**src/rtl/uart_pkg.sv**
```systemverilog
// Shared definitions for the FIFO-draining UART transmitter: FSM state
// encoding and frame geometry.
package uart_pkg;

   typedef enum logic [1:0] {
      IDLE  = 2'd0,
      START = 2'd1,
      DATA  = 2'd2,
      STOP  = 2'd3
   } uart_state_e;

   localparam int DATA_BITS  = 8;
   localparam int FRAME_BITS = 10;

endpackage

```
**src/rtl/fifo_uart_tx_if.sv**
```systemverilog
// FIFO read port as seen by the UART transmitter. The FIFO side is master,
// the transmitter is slave.
interface fifo_uart_tx_if;

   // fifo_ready is the non-empty flag and fifo_data the head byte, valid
   // whenever fifo_ready=1; a byte is consumed on every rising clk edge where
   // fifo_rd=1, and fifo_rd is only ever raised while fifo_ready=1.
   logic       fifo_ready;
   logic [7:0] fifo_data;
   logic       fifo_rd;

   modport master (
      output fifo_ready,
      output fifo_data,
      input  fifo_rd
   );

   modport slave (
      input  fifo_ready,
      input  fifo_data,
      output fifo_rd
   );

endinterface

```
**src/rtl/uart_baud_cnt.sv**
```systemverilog
// Modulo-CLKS_PER_BIT bit-period counter; bit_done marks the last cycle of
// each serial bit.
module uart_baud_cnt #(
   parameter int CLKS_PER_BIT = 16
) (
   input  logic clk,
   input  logic rst,
   input  logic clr,
   output logic bit_done
);

   localparam int                CW   = (CLKS_PER_BIT > 1) ? $clog2(CLKS_PER_BIT) : 1;
   localparam logic [CW-1:0]     LAST = CW'(CLKS_PER_BIT - 1);

   logic [CW-1:0] baud_cnt;

   always_ff @(posedge clk or posedge rst) begin
      if (rst) begin
         baud_cnt <= '0;
      end else if (clr || (baud_cnt == LAST)) begin
         baud_cnt <= '0;
      end else begin
         baud_cnt <= baud_cnt + CW'(1);
      end
   end

   assign bit_done = (baud_cnt == LAST);

endmodule

```
**src/rtl/fifo_uart_tx.sv**
```systemverilog
// 8N1 UART transmitter that pops bytes from an upstream FIFO and sends them
// LSB-first, chaining frames with no idle gap while the FIFO stays non-empty.
module fifo_uart_tx
   import uart_pkg::*;
#(
   parameter int CLKS_PER_BIT = 16
) (
   input  logic                 clk,
   input  logic                 rst,
   fifo_uart_tx_if.slave        fifo,
   output logic                 tx,
   output logic                 busy,
   output uart_state_e          state_dbg
);

   uart_state_e state;
   logic [7:0]  shift_reg;
   logic [2:0]  bit_cnt;
   logic        bit_done;
   logic        capture;

   // The counter is held at zero while idle so every frame starts on a fresh
   // bit period; in STOP it wraps naturally into the next start bit.
   uart_baud_cnt #(
      .CLKS_PER_BIT(CLKS_PER_BIT)
   ) u_baud (
      .clk      (clk),
      .rst      (rst),
      .clr      (state == IDLE),
      .bit_done (bit_done)
   );

   assign capture      = fifo.fifo_ready && ((state == IDLE) || ((state == STOP) && bit_done));
   assign fifo.fifo_rd = capture && !rst;
   assign busy         = (state != IDLE);
   assign state_dbg    = state;

   always_ff @(posedge clk or posedge rst) begin
      if (rst) begin
         state     <= IDLE;
         tx        <= 1'b1;
         shift_reg <= '0;
         bit_cnt   <= '0;
      end else begin
         case (state)
            IDLE: begin
               if (capture) begin
                  shift_reg <= fifo.fifo_data;
                  bit_cnt   <= '0;
                  tx        <= 1'b0;
                  state     <= START;
               end
            end
            START: begin
               if (bit_done) begin
                  tx    <= shift_reg[0];
                  state <= DATA;
               end
            end
            DATA: begin
               if (bit_done) begin
                  shift_reg <= {1'b0, shift_reg[7:1]};
                  bit_cnt   <= bit_cnt + 3'd1;
                  // tx is registered, so it is loaded with the bit that
                  // becomes shift_reg[0] after this shift.
                  if (bit_cnt == 3'(DATA_BITS - 1)) begin
                     tx    <= 1'b1;
                     state <= STOP;
                  end else begin
                     tx <= shift_reg[1];
                  end
               end
            end
            STOP: begin
               if (bit_done) begin
                  if (capture) begin
                     shift_reg <= fifo.fifo_data;
                     bit_cnt   <= '0;
                     tx        <= 1'b0;
                     state     <= START;
                  end else begin
                     state <= IDLE;
                  end
               end
            end
            default: begin
               tx    <= 1'b1;
               state <= IDLE;
            end
         endcase
      end
   end

endmodule

```
**src/flat_wrapper.sv**
```systemverilog
// flat-port wrapper written by rule: the top's interface ports become plain ports
module fifo_uart_tx_flat import uart_pkg::*;
#(
   parameter int CLKS_PER_BIT = 16
)
  (clk, rst, tx, busy, state_dbg, fifo_fifo_ready, fifo_fifo_data, fifo_fifo_rd);
  fifo_uart_tx_if fifo_i ();
  input  logic clk;
  input  logic rst;
  output logic tx;
  output logic busy;
  output uart_state_e state_dbg;
  input wire logic [$bits(fifo_i.fifo_ready)-1:0] fifo_fifo_ready;
  input wire logic [$bits(fifo_i.fifo_data)-1:0] fifo_fifo_data;
  output wire logic [$bits(fifo_i.fifo_rd)-1:0] fifo_fifo_rd;
  assign fifo_i.fifo_ready = fifo_fifo_ready;
  assign fifo_i.fifo_data = fifo_fifo_data;
  assign fifo_fifo_rd = fifo_i.fifo_rd;
  fifo_uart_tx #(.CLKS_PER_BIT(CLKS_PER_BIT)) u_core (.clk(clk), .rst(rst), .fifo(fifo_i), .tx(tx), .busy(busy), .state_dbg(state_dbg));
endmodule
```
**config.mk**
```make
export PLATFORM = ihp-sg13g2
export DESIGN_NAME = fifo_uart_tx_flat
export DESIGN_NICKNAME = d
export VERILOG_FILES = /design/src/rtl/uart_pkg.sv /design/src/rtl/fifo_uart_tx_if.sv /design/src/rtl/uart_baud_cnt.sv /design/src/rtl/fifo_uart_tx.sv /design/src/flat_wrapper.sv
export SDC_FILE = /design/constraint.sdc
export NUM_CORES = 1
export LEC_CHECK = 0
export ABC_CLOCK_PERIOD_IN_PS = 950
export BUFFER_PORTS_ARGS = -buffer_cell sg13g2_buf_2
export CELL_PAD_IN_SITES_DETAIL_PLACEMENT = 1
export CELL_PAD_IN_SITES_GLOBAL_PLACEMENT = 1
export CORE_ASPECT_RATIO = 0.8
export CORE_MARGIN = 20
export CORE_UTILIZATION = 30
export CTS_CLUSTER_DIAMETER = 150
export CTS_CLUSTER_SIZE = 7
export DETAILED_ROUTE_END_ITERATION = 8
export PLACE_DENSITY_LB_ADDON = 0.1
export SLEW_MARGIN = 15
export SYNTH_ARGS = -nofsm -noshare
export SYNTH_HDL_FRONTEND = slang
export SYNTH_SLANG_ARGS = --single-unit
```
**constraint.sdc**
```tcl
create_clock -name clk -period 0.95 [get_ports clk]
set_clock_uncertainty 0.15 [all_clocks]
set_input_delay 0.0475 -clock clk [delete_from_list [all_inputs] [get_ports clk]]
set_output_delay 0.0475 -clock clk [all_outputs]
set_load 0.05 [all_outputs]
```
==> results of run 1 <==
## metal layers
| layer | up-vias | wire (um) |
|---|---|---|
| Metal3 | 0 | 1560 |
| Metal4 | 0 | 0 |
| Metal5 | - | 0 |
| Metal2 | 349 | 1830 |
| Metal1 | 443 | - |
## power groups by stage
stage	clock, mW	combinational [mW]	sequential, mW
after global placement	0	0.0315	1.01
after global routing	0.426	0.0497	1.00
final	0.384	0.0456	1.00
after floorplan	0	0.00893	1.01
after CTS	0.401	0.0445	1.00
after detailed placement	0	0.0316	1.01
## layout make-up
class	instances	area, um^2
inverter	7	43.5
timing repair buffer	56	577
fill	375	3040
multi-input combinational	63	767
clock buffer	5	72.6
sequential	18	891
clock inverter	2	10.9
## critical path, cell delays in order, from the launching register on
cell      delay (ns)
dfrbpq_2        0.19
nand3_1         0.12
nor2_2          0.08
buf_2           0.09
nand3_1         0.08
a21oi_2         0.09
buf_8           0.10
## Yosys cell counts
master / instances / area share
dfrbpq_1: 18 / 0.51
mux2_1: 17 / 0.18
nor2_1: 9 / 0.038
inv_1: 7 / 0.022
nand2_1: 7 / 0.030
a21oi_1: 6 / 0.032
buf_4: 4 / 0.034
nand3_1: 4 / 0.021
o21ai_1: 4 / 0.021
xnor2_1: 3 / 0.025
a21o_1: 2 / 0.015
and2_1: 2 / 0.011
nand4_1: 2 / 0.013
a22oi_1: 1 / 0.0063
nand2b_1: 1 / 0.0053
nand3b_1: 1 / 0.0074
nor2_2: 1 / 0.0063
nor2b_1: 1 / 0.0053
or3_1: 1 / 0.0074
xor2_1: 1 / 0.0084
## timing repair
action                                 in CTS  in global routing
gates resized for setup                     9                  8
hold buffers                                5                  1
pin swaps                                   8                  8
endpoints found under the hold margin       5                  1
setup endpoints to repair                  14                 17
setup buffers                              11                  4
## cell families (layout without fill, tap and decap cells)
family / after synthesis / count (layout)
buffers and inverters: 11 / 70
AOI/OAI and AO/OA: 13 / 13
muxes: 17 / 17
DFF: 18 / 18
xor gates and xnor gates: 4 / 4
and+or+nand+nor: 29 / 29
## worst paths after layout
check                                           from             endpoint  slack [ns]
max                        u_core.u_baud.baud_cnt[0]         fifo_fifo_rd       -0.19
min                                fifo_fifo_data[5]  u_core.shift_reg[5]     -0.0008
max reg2reg                u_core.u_baud.baud_cnt[0]  u_core.shift_reg[7]       -0.17
min reg2reg                      u_core.shift_reg[6]  u_core.shift_reg[6]        0.17
max in group asynchronous                        rst  u_core.shift_reg[7]        0.43
min in group asynchronous                        rst            u_core.tx        0.10
==> flow_metrics.py, run 1 <==
metrics = {
    "power": {
        "powerDensity_nw_per_um2": 606,
        "irDropWorstVdd_mv": 7.36,
        "p_sw_uw": 202,
        "p_leak_nw": 192,
        "power_mw": 1.43,
        "pwr-share-comb": 0.032,
        "switching_share": 0.141,
        "p_int_mw": 1.23,
        "power_frac_clock": 0.268,
        "sequentialPowerShare": 0.700,
    },
    "yosys": {
        "synth_comb_area_leader": "multiplexers",
        "ys_warn_count": 1,
        "ys_ff_latch": 18,
        "synth_xor_area_frac": 0.0338,
        "synth_compound_area_frac": 0.0739,
        "avgSynthCellArea_um2": 18.7,
        "seq_area_frac_synth": 0.513,
        "ys_types": 20,
        "synthMuxAreaShare": 0.180,
        "yosys.area_share.simple": 0.144,
        "synth_fp_nets": 103,
        "syn_area_um2": 1720,
        "synth_cells": 92,
    },
    "run_status": {
        "status": "complete, but fails checks",
        "violations": "negative hold slack, negative setup slack",
    },
    "floorplan": {
        "die-area_um2": 13400,
        "row_count": 17,
        "core_um2": 5400,
        "start_util": 0.318,
        "num_tap_cells": 0,
        "die_h_um": 108,
        "ioPinCount": 16,
        "fp.dieW_um": 125,
    },
    "place": {
        "dpl.hpwl_um": 2520,
        "numPortBuffers": 15,
        "dp_slack_ns": -0.155,
        "place.gp.congestion": 0.468,
        "placed_area_um2": 2030,
        "dp_cells": 127,
    },
    "finish": {
        "final_common_cell": "buf_1",
        "nets": 162,
        "synthToLayoutAreaGrowth_pct": 37.5,
        "final_util": 0.438,
        "design_area_um2": 2360,
        "antennaDiodeCount": 0,
        "largest_reg_flops": 8,
        "drive_gt1_frac": 0.291,
        "most-common-layout-cells": "buf_1, buf_2, mux2_1",
        "final-instance-count-excl-fill": 151,
    },
    "setup_path": {
        "cp.required_ns": 0.75,
        "cp_max_fo": 2,
        "cp-start-kind": "flip-flop",
        "ff2ff_path_depth": 6,
        "path_class": "reg2out",
        "crit_arrival_ns": 0.94,
        "critPathCaptureType": "output pin",
    },
    "route": {
        "firstDrtPassIters": 4,
        "drt_iter0_markers": 21,
        "drc_errors": 0,
        "via_per_inst": 5.25,
        "postRouteAntennaNets": 0,
        "wl_um": 3400,
        "routedWlPerCell_um": 22.5,
        "num_vias": 792,
    },
    "cts": {
        "clkLatencyLatePin_ns": 0.19,
        "cts_tree": "done",
        "path_clk_slew_ns": 0.04,
        "cts_root_buf": "buf_4",
        "cts_buffers": 5,
        "cts_max_level": 2,
        "cts.sinks": 18,
        "cts.path.max_buffers": 2,
    },
    "worst_hold_path": {
        "hold-path-cell-count": 3,
        "hold_class": "in2reg",
    },
    "timing": {
        "finalMaxSlewViolations": 0,
        "rsz0062_at_grt": "yes",
        "drv_fanout": 0,
        "fmax_ghz": 0.880,
        "tns_ns": -2.10,
        "final_hold_viol_count": 1,
        "slew_headroom": 0.919,
        "layout_min_cycle_time_ns": 1.14,
        "hold_ws_ns": -0.000797,
        "finalSetupViolCount": 16,
        "finalCritPeriodShare": 1.20,
        "worst_pin_slew_ns": 0.203,
        "setup_ws_ns": -0.186,
    },
    "global_route": {
        "first_global_vias": 917,
        "grt_max_degree": 9,
        "antenna_found_initial": 0,
        "metal4_usage": 0,
        "gr-usage-metal2": 0.0898,
        "busiest_layer": "Metal2",
        "metal3_usage": 0.0648,
        "grtUsageTotal": 0.0377,
        "grt_pass1_wl_um": 5500,
        "grt-ovfl-total": 0,
    },
    "run": {
        "max-cap-violations": 0,
    },
}
(Power assumes the default switching activity.)
==> inputs of run 2 (changes only) <==
- CORE_ASPECT_RATIO: 0.8 -> unset
- CORE_UTILIZATION: 30 -> 41
==> flow_metrics.py, run 2 (same netlist as run 1, synthesis figures left out) <==
metrics = {
    "run_status": {
        "status": "complete, but fails checks",
        "violations": "negative setup slack",
    },
    "timing": {
        "hold_ws_ns": 0.0918,
        "rsz0062_at_grt": "yes",
        "finalMaxSlewViolations": 0,
        "finalSetupViolCount": 14,
        "layout_min_cycle_time_ns": 1.18,
        "fmax_ghz": 0.850,
        "slew_headroom": 0.909,
        "drv_fanout": 0,
        "setup_ws_ns": -0.227,
        "finalCritPeriodShare": 1.24,
        "worst_pin_slew_ns": 0.229,
        "final_hold_viol_count": 0,
    },
    "route": {
        "via_per_inst": 5.41,
        "postRouteAntennaNets": 0,
        "num_vias": 844,
        "wl_um": 3530,
        "drt_iter0_markers": 28,
        "drc_errors": 0,
        "firstDrtPassIters": 4,
        "routedWlPerCell_um": 22.6,
    },
    "power": {
        "power_mw": 1.34,
        "irDropWorstVdd_mv": 5.28,
        "p_leak_nw": 91.5,
        "powerDensity_nw_per_um2": 555,
    },
    "setup_path": {
        "cpLargestDelayFamily": "simple AND/OR/NAND/NOR gates",
        "max_stage_delay_ns": 0.20,
        "critPathCaptureType": "output pin",
        "path_depth": 6,
        "cp.required_ns": 0.75,
        "slowest_stage": "dfrbpq_2",
        "cpMostUsedCell": "nand3_1",
        "path_class": "reg2out",
        "crit_arrival_ns": 0.98,
        "ff2ff_path_depth": 6,
        "cp_max_fo": 3,
        "path_cells": "nand3_1, nor2_2, buf_2, nand3_1, a21oi_2, buf_8",
        "worst-path-buf-inv": 2,
        "cp-start-kind": "flip-flop",
    },
    "finish": {
        "antennaDiodeCount": 0,
        "final_common_cell": "buf_2",
        "synthToLayoutAreaGrowth_pct": 40.7,
        "drive_gt1_frac": 0.295,
        "design_area_um2": 2420,
        "most-common-layout-cells": "buf_2, buf_1, mux2_1",
        "final-instance-count-excl-fill": 156,
        "largest_reg_flops": 8,
        "nets": 167,
        "final_util": 0.621,
    },
    "floorplan": {
        "start_util": 0.442,
        "ioPinCount": 16,
        "core_um2": 3890,
        "die_h_um": 105,
        "die-area_um2": 11000,
        "fp.dieW_um": 105,
        "num_tap_cells": 0,
        "row_count": 16,
    },
    "worst_hold_path": {
        "hold_class": "in2reg",
        "hold-path-cell-count": 5,
    },
    "global_route": {
        "grt-ovfl-total": 0,
        "grtUsageTotal": 0.0481,
        "first_global_vias": 923,
        "grt_pass1_wl_um": 5600,
        "antenna_found_initial": 0,
        "grt_max_degree": 9,
    },
    "cts": {
        "cts_buffers": 5,
        "clkLatencyLatePin_ns": 0.19,
        "cts.sinks": 18,
        "cts_max_level": 2,
        "cts.path.max_buffers": 2,
        "path_clk_slew_ns": 0.06,
        "cts_tree": "done",
        "cts_root_buf": "buf_2",
    },
    "place": {
        "numPortBuffers": 15,
        "dpl.hpwl_um": 2420,
        "place.gp.congestion": 0.493,
        "placed_area_um2": 2040,
        "dp_cells": 129,
    },
    "run": {
        "max-cap-violations": 0,
    },
}
-- run 2: stage by stage --
stage / TNS (ns) / setup WS, ns
global route: -3.08 / -0.322
finish: -1.95 / -0.227
CTS: -1.94 / -0.208
global placement: -0.789 / -0.0716
floorplan: -1.57 / -0.146
detailed placement: -1.09 / -0.101
-- run 2: what timing repair did --
item | 4_1_cts | 5_1_grt
endpoints found under the hold margin | 6 | 2
gates cloned | 0 | 0
setup buffers | 12 | 9
gates resized for setup | 13 | 11
pin swaps | 11 | 7
endpoints found under the setup margin | 16 | 21
hold buffers | 6 | 2
-- run 2: routing by layer --
metal | part of all wire | routed length (um) | global-route usage | vias to the layer above
Metal1 | - | - | - | 454
Metal4 | 0.012 | 42 | 0 | 0
Metal5 | 0 | 0 | 0 | -
Metal3 | 0.42 | 1480 | 0.0730 | 8
Metal2 | 0.57 | 2010 | 0.127 | 382
-- run 2: area by class of cell --
cell class / instances / area (um^2)
Sequential cell: 18 / 891
Clock buffer: 5 / 45.4
Inverter: 7 / 45.4
Multi-Input combinational cell: 63 / 762
Timing Repair Buffer: 61 / 662
Clock inverter: 2 / 10.9
Fill cell: 263 / 1470
-- run 2: path summary, 6_finish.rpt --
path	from	endpoint	slack, ns
hold / removal	fifo_fifo_ready	u_core.state_dbg[0]	0.09
setup reg to reg	u_core.u_baud.baud_cnt[0]	u_core.shift_reg[1]	-0.17
setup / recovery	u_core.u_baud.baud_cnt[0]	fifo_fifo_rd	-0.23
hold reg to reg	u_core.shift_reg[6]	u_core.shift_reg[6]	0.17
min in group asynchronous	rst	u_core.u_baud.baud_cnt[3]	0.12
max in group asynchronous	rst	u_core.shift_reg[2]	0.38
-- run 2: report_power, final --
part           internal (mW)  switching (mW)
Combinational         0.0317          0.0215
Clock                  0.111           0.179
Sequential             0.998               0
-- run 2: worst register-to-register path, stage delays in order, from the launching register on --
cell and delay (ns):
dfrbpq_2 0.20, nand3_1 0.07, nor2_2 0.04, buf_2 0.07, o21ai_1 0.13, buf_4 0.17, mux2_1 0.17
==> inputs of run 3 (changes only) <==
- HOLD_SLACK_MARGIN: unset -> 0.15
==> flow_metrics.py, run 3 (same netlist as run 1, synthesis figures left out) <==
metrics = {
    "power": {
        "p_sw_uw": 197,
        "pwr-share-comb": 0.043,
        "switching_share": 0.147,
        "p_int_mw": 1.15,
        "power_frac_clock": 0.214,
        "sequentialPowerShare": 0.744,
        "irDropWorstVdd_mv": 4.88,
        "powerDensity_nw_per_um2": 548,
        "power_mw": 1.34,
        "p_leak_nw": 89.5,
    },
    "global_route": {
        "grtUsageTotal": 0.0485,
        "grt-ovfl-total": 0,
        "first_global_vias": 940,
        "grt_pass1_wl_um": 5640,
        "grt_max_degree": 9,
        "antenna_found_initial": 0,
    },
    "timing": {
        "finalCritPeriodShare": 1.23,
        "fmax_ghz": 0.857,
        "finalMaxSlewViolations": 0,
        "worst_pin_slew_ns": 0.218,
        "slew_headroom": 0.913,
        "layout_min_cycle_time_ns": 1.17,
        "tns_ns": -1.76,
        "final_hold_viol_count": 0,
        "finalSetupViolCount": 14,
        "drv_fanout": 0,
        "rsz0062_at_grt": "yes",
        "setup_ws_ns": -0.217,
    },
    "place": {
        "numPortBuffers": 15,
        "dpl.hpwl_um": 2420,
        "dp_cells": 129,
        "place.gp.congestion": 0.493,
    },
    "setup_path": {
        "cpLargestDelayFamily": "simple AND/OR/NAND/NOR gates",
        "path_depth": 6,
        "cp-start-kind": "flip-flop",
        "r2r_slack_ns": -0.15,
        "slowest_stage": "dfrbpq_2",
        "crit_arrival_ns": 0.97,
        "cp.required_ns": 0.75,
        "worstReg2RegStart": "u_core.u_baud.baud_cnt[0]",
        "cp_max_fo": 3,
        "path_class": "reg2out",
        "reg2reg_to": "u_core.shift_reg[2]",
        "ff2ff_path_depth": 6,
        "critPathCaptureType": "output pin",
        "cpMostUsedCell": "nand3_1",
        "worst-path-buf-inv": 2,
        "path_cells": "nand3_1, nor2_2, buf_2, nand3_1, a21oi_2, buf_8",
        "max_stage_delay_ns": 0.20,
    },
    "route": {
        "wl_um": 3520,
        "routedWlPerCell_um": 22.3,
        "postRouteAntennaNets": 0,
        "drt_iter0_markers": 38,
        "num_vias": 850,
        "firstDrtPassIters": 4,
        "drc_errors": 0,
        "via_per_inst": 5.38,
    },
    "floorplan": {
        "die-area_um2": 11000,
        "fp.dieW_um": 105,
        "die_h_um": 105,
        "start_util": 0.442,
        "core_um2": 3890,
        "num_tap_cells": 0,
        "row_count": 16,
        "ioPinCount": 16,
    },
    "cts": {
        "cts_root_buf": "buf_2",
        "cts_max_level": 2,
        "cts.sinks": 18,
        "path_clk_slew_ns": 0.06,
        "cts_hold_buf": 10,
        "cts_tree": "done",
        "cts.path.max_buffers": 2,
        "cts_buffers": 5,
        "clkLatencyLatePin_ns": 0.19,
    },
    "finish": {
        "final_common_cell": "buf_2",
        "nets": 169,
        "final-instance-count-excl-fill": 158,
        "antennaDiodeCount": 0,
        "largest_reg_flops": 8,
        "most-common-layout-cells": "buf_2, buf_1, mux2_1",
        "drive_gt1_frac": 0.291,
        "synthToLayoutAreaGrowth_pct": 42.6,
    },
    "worst_hold_path": {
        "hold_start": "fifo_fifo_ready",
        "hold_end": "u_core.state_dbg[0]",
        "hold-path-cell-count": 5,
        "hold_class": "in2reg",
    },
    "run_status": {
        "status": "complete, but fails checks",
        "violations": "negative setup slack",
    },
    "run": {
        "max-cap-violations": 0,
    },
}
## run 3: repair_timing
item                                    CTS  global route
pin swaps                                11             7
endpoints found under the setup margin   16            21
gates resized for setup                  13            11
setup buffers                            12             9
hold endpoints to repair                 15             1
## run 3: layout make-up
class                           instances  area, um^2
Sequential cell                        18         891
Clock buffer                            5        45.4
Inverter                                7        45.4
Clock inverter                          2        10.9
Multi-Input combinational cell         63         762
Fill cell                             261        1440
Timing Repair Buffer                   63         695
## run 3: power groups by stage
stage                     combinational (mW)  sequential [mW]  clock, mW
after floorplan                      0.00893             1.01          0
final                                 0.0575            0.998      0.287
after global placement                0.0307             1.01          0
after detailed placement              0.0324             1.01          0
after global routing                  0.0622            0.995      0.324
after CTS                             0.0568            0.997      0.291
## run 3: worst reg2reg max path: cells and delay by family (launching register included)
family                 cells  stage delay, ns
AO/OA/AOI/OAI              1            0.07
AND/OR/NAND/NOR            2            0.20
flip-flops                 1            0.20
multiplexers               1            0.15
buffers and inverters      2            0.21
## run 3: per-layer routing
layer / track usage / vias up / routed length, um
Metal5: 0 / - / 0
Metal4: 0 / 0 / 30
Metal3: 0.0734 / 6 / 1490
Metal2: 0.128 / 386 / 2010
Metal1: - / 458 / -
## run 3: worst max-delay path by stage
stage	from	to
2_1_floorplan	u_core.state_dbg[0]	u_core.shift_reg[0]
3_3_place_gp	u_core.state_dbg[1]	u_core.tx
3_5_place_dp	u_core.state_dbg[1]	u_core.shift_reg[4]
4_1_cts	u_core.u_baud.baud_cnt[0]	fifo_fifo_rd
5_1_grt	u_core.u_baud.baud_cnt[0]	fifo_fifo_rd
6_report	u_core.u_baud.baud_cnt[0]	fifo_fifo_rd
## run 3: per-stage QoR
step	hold WS [ns]	worst slack [ns]	instance area (um^2)	util
final	0.128	-0.217	2450	0.630
after global routing	0.141	-0.348	2450	0.630
after CTS	0.0920	-0.208	2390	0.614
after detailed placement	0.164	-0.101	2040	0.524
after global placement	0.155	-0.0716	2040	0.524
after floorplan	0.0587	-0.146	1770	-
